--- config.mk ---
export PLATFORM = ihp-sg13g2
export DESIGN_NAME = moving_wall_engine
export DESIGN_NICKNAME = d
export VERILOG_FILES = /design/src/rtl/moving_wall_engine.sv
export SDC_FILE = /design/constraint.sdc
export NUM_CORES = 2
export LEC_CHECK = 0
export BUFFER_PORTS_ARGS = -buffer_cell sg13g2_buf_2
export CAP_MARGIN = 5
export CORE_ASPECT_RATIO = 1.25
export CORE_MARGIN = 24
export CORE_UTILIZATION = 33
export DETAILED_ROUTE_END_ITERATION = 10
export GPL_ROUTABILITY_DRIVEN = 0
export PLACE_DENSITY_LB_ADDON = 0.12
export REMOVE_ABC_BUFFERS = 1
export SKIP_CTS_REPAIR_TIMING = 1
export SYNTH_ARGS = -nofsm -noshare
export SYNTH_HDL_FRONTEND = slang
export SYNTH_SLANG_ARGS = --single-unit
--- constraint.sdc ---
create_clock -name clk -period 4.21 [get_ports clk]
set_input_delay 1.0525 -clock clk [delete_from_list [all_inputs] [get_ports clk]]
set_output_delay 1.0525 -clock clk [all_outputs]
set_load 0.03 [all_outputs]
--- src/rtl/moving_wall_engine.sv ---
// -----------------------------------------------------------------------------
// moving_wall_engine
//
// Table-driven wall generator for the VGA level renderer. Holds NUM_WALLS
// rectangles, each with a position, size, signed horizontal velocity and a
// motion mode. Every clock it produces one registered hit bit per wall for the
// current pixel. On each rising edge of the frame tick it sweeps the table one
// entry per cycle, moving enabled walls that wrap or bounce. The level
// controller loads entries at run time through the config write port.
//
// Ports:
//   clk       in   system pixel clock
//   rst       in   synchronous, active-high reset
//   update    in   frame tick level; rising edge starts a sweep
//   xCount    in   current pixel column
//   yCount    in   current pixel row
//   cfg_we    in   write strobe for one table entry
//   cfg_idx   in   entry written (indices >= NUM_WALLS are ignored)
//   cfg_x/y   in   top-left corner of the rectangle
//   cfg_w/h   in   rectangle size
//   cfg_dx    in   signed horizontal velocity, pixels per update
//   cfg_mode  in   0 static, 1 wrap, 2 bounce, 3 reserved (static)
//   cfg_en    in   entry enable
//   wall      out  per-wall hit for the pixel presented one cycle earlier
//   busy      out  sweep in progress
//   overrun   out  sticky: an update edge arrived while a sweep was running
// -----------------------------------------------------------------------------
module moving_wall_engine #(
  parameter int NUM_WALLS = 26,
  parameter int IDXW      = 6,
  parameter int XW        = 10,
  parameter int SCREEN_W  = 640,
  parameter int VW        = 4
) (
  input  logic                 clk,
  input  logic                 rst,
  input  logic                 update,
  input  logic [XW-1:0]        xCount,
  input  logic [XW-1:0]        yCount,
  input  logic                 cfg_we,
  input  logic [IDXW-1:0]      cfg_idx,
  input  logic [XW-1:0]        cfg_x,
  input  logic [XW-1:0]        cfg_y,
  input  logic [XW-1:0]        cfg_w,
  input  logic [XW-1:0]        cfg_h,
  input  logic signed [VW-1:0] cfg_dx,
  input  logic [1:0]           cfg_mode,
  input  logic                 cfg_en,
  output logic [NUM_WALLS-1:0] wall,
  output logic                 busy,
  output logic                 overrun
);

  typedef enum logic [1:0] {
    MODE_STATIC = 2'd0,
    MODE_WRAP   = 2'd1,
    MODE_BOUNCE = 2'd2,
    MODE_RSVD   = 2'd3
  } mode_t;

  typedef struct packed {
    logic                 en;
    mode_t                mode;
    logic signed [VW-1:0] dx;
    logic [XW-1:0]        x;
    logic [XW-1:0]        y;
    logic [XW-1:0]        w;
    logic [XW-1:0]        h;
  } entry_t;

  typedef enum logic {
    S_IDLE,
    S_SWEEP
  } state_t;

  // Motion arithmetic width: XW+2 holds x+dx as a signed value, one more bit
  // keeps x+dx+w from overflowing in the bounce test.
  localparam int                    SW       = XW + 3;
  localparam logic [IDXW-1:0]       LAST_IDX = IDXW'(NUM_WALLS - 1);
  localparam logic signed [SW-1:0]  SCREEN   = SW'(SCREEN_W);
  localparam logic signed [VW-1:0]  DX_MIN   = {1'b1, {(VW-1){1'b0}}};
  localparam logic signed [VW-1:0]  DX_MAX   = {1'b0, {(VW-1){1'b1}}};

  entry_t               tbl_q [NUM_WALLS];
  state_t               state_q, state_d;
  logic [IDXW-1:0]      idx_q, idx_d;
  logic                 update_q;
  logic                 start;
  logic                 sweep_we;
  logic                 cfg_hit;

  entry_t               cur;
  logic signed [SW-1:0] n;
  logic signed [SW-1:0] n_end;
  logic [XW-1:0]        x_new;
  logic signed [VW-1:0] dx_new;

  assign start   = update & ~update_q;
  assign busy    = (state_q == S_SWEEP);
  assign cfg_hit = cfg_we && (cfg_idx <= LAST_IDX);

  // ---------------------------------------------------------------------------
  // Sweep FSM
  // ---------------------------------------------------------------------------
  always_ff @(posedge clk) begin
    // NOTE: every clocked assignment uses <= so all registers update from
    // the values seen before the edge, independent of statement order.
    if (rst) begin
      state_q  <= S_IDLE;
      idx_q    <= '0;
      update_q <= 1'b0;
      overrun  <= 1'b0;
    end else begin
      state_q  <= state_d;
      idx_q    <= idx_d;
      update_q <= update;
      if (start && busy) begin
        overrun <= 1'b1;
      end
    end
  end

  always_comb begin
    // NOTE: defaults first, so no path through the case leaves an output
    // unassigned and infers a latch.
    state_d  = state_q;
    idx_d    = idx_q;
    sweep_we = 1'b0;
    case (state_q)
      S_IDLE: begin
        if (start) begin
          state_d = S_SWEEP;
          idx_d   = '0;
        end
      end
      S_SWEEP: begin
        sweep_we = 1'b1;
        if (idx_q == LAST_IDX) begin
          state_d = S_IDLE;
          idx_d   = '0;
        end else begin
          idx_d = idx_q + 1'b1;
        end
      end
      default: state_d = S_IDLE;
    endcase
  end

  // ---------------------------------------------------------------------------
  // Motion of the entry under the sweep index
  // ---------------------------------------------------------------------------
  always_comb begin
    cur    = tbl_q[idx_q];
    n      = $signed({3'b000, cur.x}) + $signed({{(SW-VW){cur.dx[VW-1]}}, cur.dx});
    n_end  = n + $signed({3'b000, cur.w});
    x_new  = cur.x;
    dx_new = cur.dx;
    if (cur.en) begin
      case (cur.mode)
        MODE_WRAP: begin
          if (n < 0) begin
            x_new = XW'(n + SCREEN);
          end else if (n >= SCREEN) begin
            x_new = XW'(n - SCREEN);
          end else begin
            x_new = XW'(n);
          end
        end
        MODE_BOUNCE: begin
          if (n < 0 || n_end > SCREEN) begin
            // Reverse in place; the most negative velocity has no positive
            // twin, so it saturates to the largest positive one.
            dx_new = (cur.dx == DX_MIN) ? DX_MAX : -cur.dx;
          end else begin
            x_new = XW'(n);
          end
        end
        default: ;
      endcase
    end
  end

  // ---------------------------------------------------------------------------
  // Wall table
  // ---------------------------------------------------------------------------
  always_ff @(posedge clk) begin
    if (rst) begin
      // NOTE: the table is a register file, not a RAM, so it can be and is
      // cleared on reset; a reset loop over a RAM would block RAM inference.
      for (int i = 0; i < NUM_WALLS; i++) begin
        tbl_q[i] <= '0;
      end
    end else begin
      if (sweep_we) begin
        tbl_q[idx_q].x  <= x_new;
        tbl_q[idx_q].dx <= dx_new;
      end
      // Placed after the sweep update: when both target the same entry the
      // config write is the one that lands.
      if (cfg_hit) begin
        tbl_q[cfg_idx] <= '{en:   cfg_en,
                            mode: mode_t'(cfg_mode),
                            dx:   cfg_dx,
                            x:    cfg_x,
                            y:    cfg_y,
                            w:    cfg_w,
                            h:    cfg_h};
      end
    end
  end

  // ---------------------------------------------------------------------------
  // Rendering: one registered hit bit per wall. Right/bottom edges are summed
  // at XW+1 bits so rectangles running past 2^XW do not wrap to column 0.
  // ---------------------------------------------------------------------------
  always_ff @(posedge clk) begin
    if (rst) begin
      wall <= '0;
    end else begin
      for (int i = 0; i < NUM_WALLS; i++) begin
        wall[i] <= tbl_q[i].en
                 & (xCount > tbl_q[i].x)
                 & ({1'b0, xCount} < ({1'b0, tbl_q[i].x} + {1'b0, tbl_q[i].w}))
                 & (yCount > tbl_q[i].y)
                 & ({1'b0, yCount} < ({1'b0, tbl_q[i].y} + {1'b0, tbl_q[i].h}));
      end
    end
  end

endmodule

==> qor.csv <==
stage;metric;value;unit
run_status;status;finished clean;
worst_setup_path;cp_data_arrival_time;4370;ps
synthesis;postSynthAreaPerCell;13.5;um2
placement;placed_cell_area;0.198;mm2
timing;rsz0062_at_grt;yes;
clock_network;cts_buffer_depth;4;
timing;skew;20.0;ps
floorplan;rows;223;
synthesis;synth_seq_cells;1346;
timing;worstMarginPinSlew;781;ps
power_and_ir_drop;combPwrFrac;5.5;%
cells_and_area;stdcell_area;0.210;mm2
detailed_routing;drt-total-wl;600;mm
worst_setup_path;critPathLaunchType;register;
cells_and_area;final_nets;15500;
clock_network;htreeDepth;5;
power_and_ir_drop;p_leak;23300;nW
clock_network;clock_latency;450;ps
timing;slew_headroom;68.9;%
placement;hpwlAfterDp;498;mm
synthesis;ys_warn_count;4;
global_routing;grt_pass1_vias;96100;
floorplan;die_h;893;um
floorplan;core_area;0.570;mm2
floorplan;die_area;0.647;mm2
synthesis;synth.area.top_cells;dfrbpq_1 (35%), o21ai_1 (9.0%), nand2_1 (7.3%);
power_and_ir_drop;ir_drop;9.05;mV
run;maxCapViolCount;0;
synthesis;synth_cell_types;44;
placement;place_ws;-21.6;ps
floorplan;ios;105;
cells_and_area;drive_gt1_share;6.27;%
detailed_routing;dr.pass1.iters;5;
clock_network;cts_root_buf;buf_16;
timing;slew_violations;0;
timing;finalSetupViolCount;0;
worst_setup_path;critPathMaxFanout;8;
global_routing;gr-usage-all-layers;11.5;%
global_routing;grt_max_degree;9;
global_routing;antenna_found_initial;17;
worst_setup_path;cp-end-kind;register;
timing;fin_hold_ws;283;ps
global_routing;grt_overflow;0;
cells_and_area;layout-area-overhead-vs-synth;11.1;%
synthesis;yosysMostFrequentCell;nand2_1;
detailed_routing;vias;101000;
power_and_ir_drop;power.switching;5.88;mW
power_and_ir_drop;power.density;152;mW/mm2
detailed_routing;drc_errors;0;
synthesis;synth_top_flop_cell;dfrbpq_1;
power_and_ir_drop;swShare;18.4;%
synthesis;syn_area;0.189;mm2
clock_network;cts_tree;done;
synthesis;synth_seq_area_share;34.9;%
detailed_routing;antenna_left;0;
power_and_ir_drop;internal_power;26.0;mW
timing;timing.final.crit_period;4080;ps
synthesis;netlist.area_leader.share;34.9;%
timing;fin_ws;132;ps
global_routing;grt_pass1_wl;823;mm
floorplan;taps;0;
timing;fin_crit_sh;96.9;%
timing;fin_tns_setup;0;ps
floorplan;die_w;724;um
detailed_routing;via_per_inst;6.56;
clock_network;cts_made_buffers;210;
power_and_ir_drop;sequentialPowerShare;54.7;%
worst_setup_path;max_stage_delay;250;ps
detailed_routing;drt_iter0_markers;7091;
synthesis;netlist_instances;14000;
detailed_routing;wl_per_cell;38.9;um
placement;port_buffers;104;
synthesis;synthTopCellsByCount;nand2_1 (1910), buf_1 (1889), o21ai_1 (1867), dfrbpq_1 (1346), a21oi_1 (1113);
power_and_ir_drop;clockPowerShare;39.9;%
worst_setup_path;path_class;register to register;
cells_and_area;fill_cells;37400;
synthesis;yosysTopAreaCell;dfrbpq_1;
clock_network;cts.sinks;1346;
worst_setup_path;required;4500;ps
timing;drv_fanout;0;
hold_path;hold_path_class;register to register;
timing;hold_violations;0;
clock_network;clkTransAtPathRegs;30;ps
worst_setup_path;cp_slowest_cell;or3_1;
timing;fmaxAchievable;245;MHz
worst_setup_path;cp_common_cell;buf_1;
floorplan;start_util;33.1;%
power_and_ir_drop;total_power;31.9;mW
[final timing paths]
| check | start | to | slack (ps) | depth (start not counted) |
|---|---|---|---|---|
| min reg2reg | tbl_q[28][42] | tbl_q[28][42] | 280 | 2 |
| min | tbl_q[28][42] | tbl_q[28][42] | 280 | 2 |
| max | register | tbl_q[25][35] | 130 | 33 |
| max reg2reg | register | tbl_q[25][35] | 130 | 33 |
[routing by layer]
| metal | vias to the layer above | global-route usage [%] | wire length (um) |
|---|---|---|---|
| Metal1 | 49600 | - | - |
| Metal2 | 48300 | 28.7 | 310000 |
| Metal3 | 3111 | 17.5 | 251000 |
| Metal4 | 37 | 0.638 | 38000 |
| Metal5 | - | 0 | 278 |
[final cells by class]
type	instances	area, um2	share of cell area (%)
clock buffer	234	10600	5.06
multi-input combinational	9765	101000	48.1
tie	1346	9770	4.66
antenna	3	16.3	0.00779
sequential	1346	65900	31.4
inverter	739	4040	1.93
timing repair buffer	1984	18400	8.79
clock inverter	1	5.44	0.00260
[worst max-delay path: cells and delay by family (launching register included)]
family	cells	cell delay, ps
xor+xnor	2	260
simple gates	6	600
mux	2	380
flops	1	220
buf+inv	14	1370
compound gates	9	1070
[cells in the final DEF (no fill, tap or decap), drive strengths merged, types with 421 or more instances in the layout]
master | Yosys | final
nand2 | 1911 | 1911
nor3 | 467 | 467
o21ai | 1867 | 1867
a21oi | 1145 | 1145
tiehi | 1 | 1346
nor4 | 421 | 421
a21o | 614 | 614
buf | 2124 | 2218
inv | 739 | 740
nor2 | 751 | 751
xnor2 | 626 | 626
dfrbpq | 1346 | 1346
[registers in the layout (all words and copies together), names as in the netlist, named ones only]
name / flops
tbl_q: 1306
wall: 26
idx_q: 6
busy: 1
overrun: 1
update_q: 1
[stage by stage]
| step | utilization (%) | std cells |
|---|---|---|
| 6_report | 36.8 | 15400 |
| 3_5_place_dp | 34.7 | 15100 |
| 3_3_place_gp | 34.7 | 15100 |
| 4_1_cts | 36.5 | 15400 |
| 5_1_grt | 36.8 | 15400 |
| 2_1_floorplan | - | 13200 |
[cell families after synthesis]
| group | Yosys count | share of synthesized area [%] |
|---|---|---|
| and+or+nand+nor | 4511 | 20.2 |
| AOI/OAI and AO/OA | 3973 | 21.0 |
| buffers and inverters | 2863 | 11.7 |
| DFF | 1346 | 34.9 |
| xor gates and xnor gates | 992 | 7.63 |
| muxes | 289 | 4.59 |
| other | 1 | 0.00385 |
[power by group through the flow]
stage	sequential (mW)	clock (mW)	combinational, mW
floorplan	17.6	0	0.861
global placement	17.6	0	1.71
detailed placement	17.6	0	1.70
CTS	17.4	12.8	1.71
global route	17.4	13.3	1.92
finish	17.4	12.7	1.75
No activity file was read; power rests on OpenSTA's default activity.
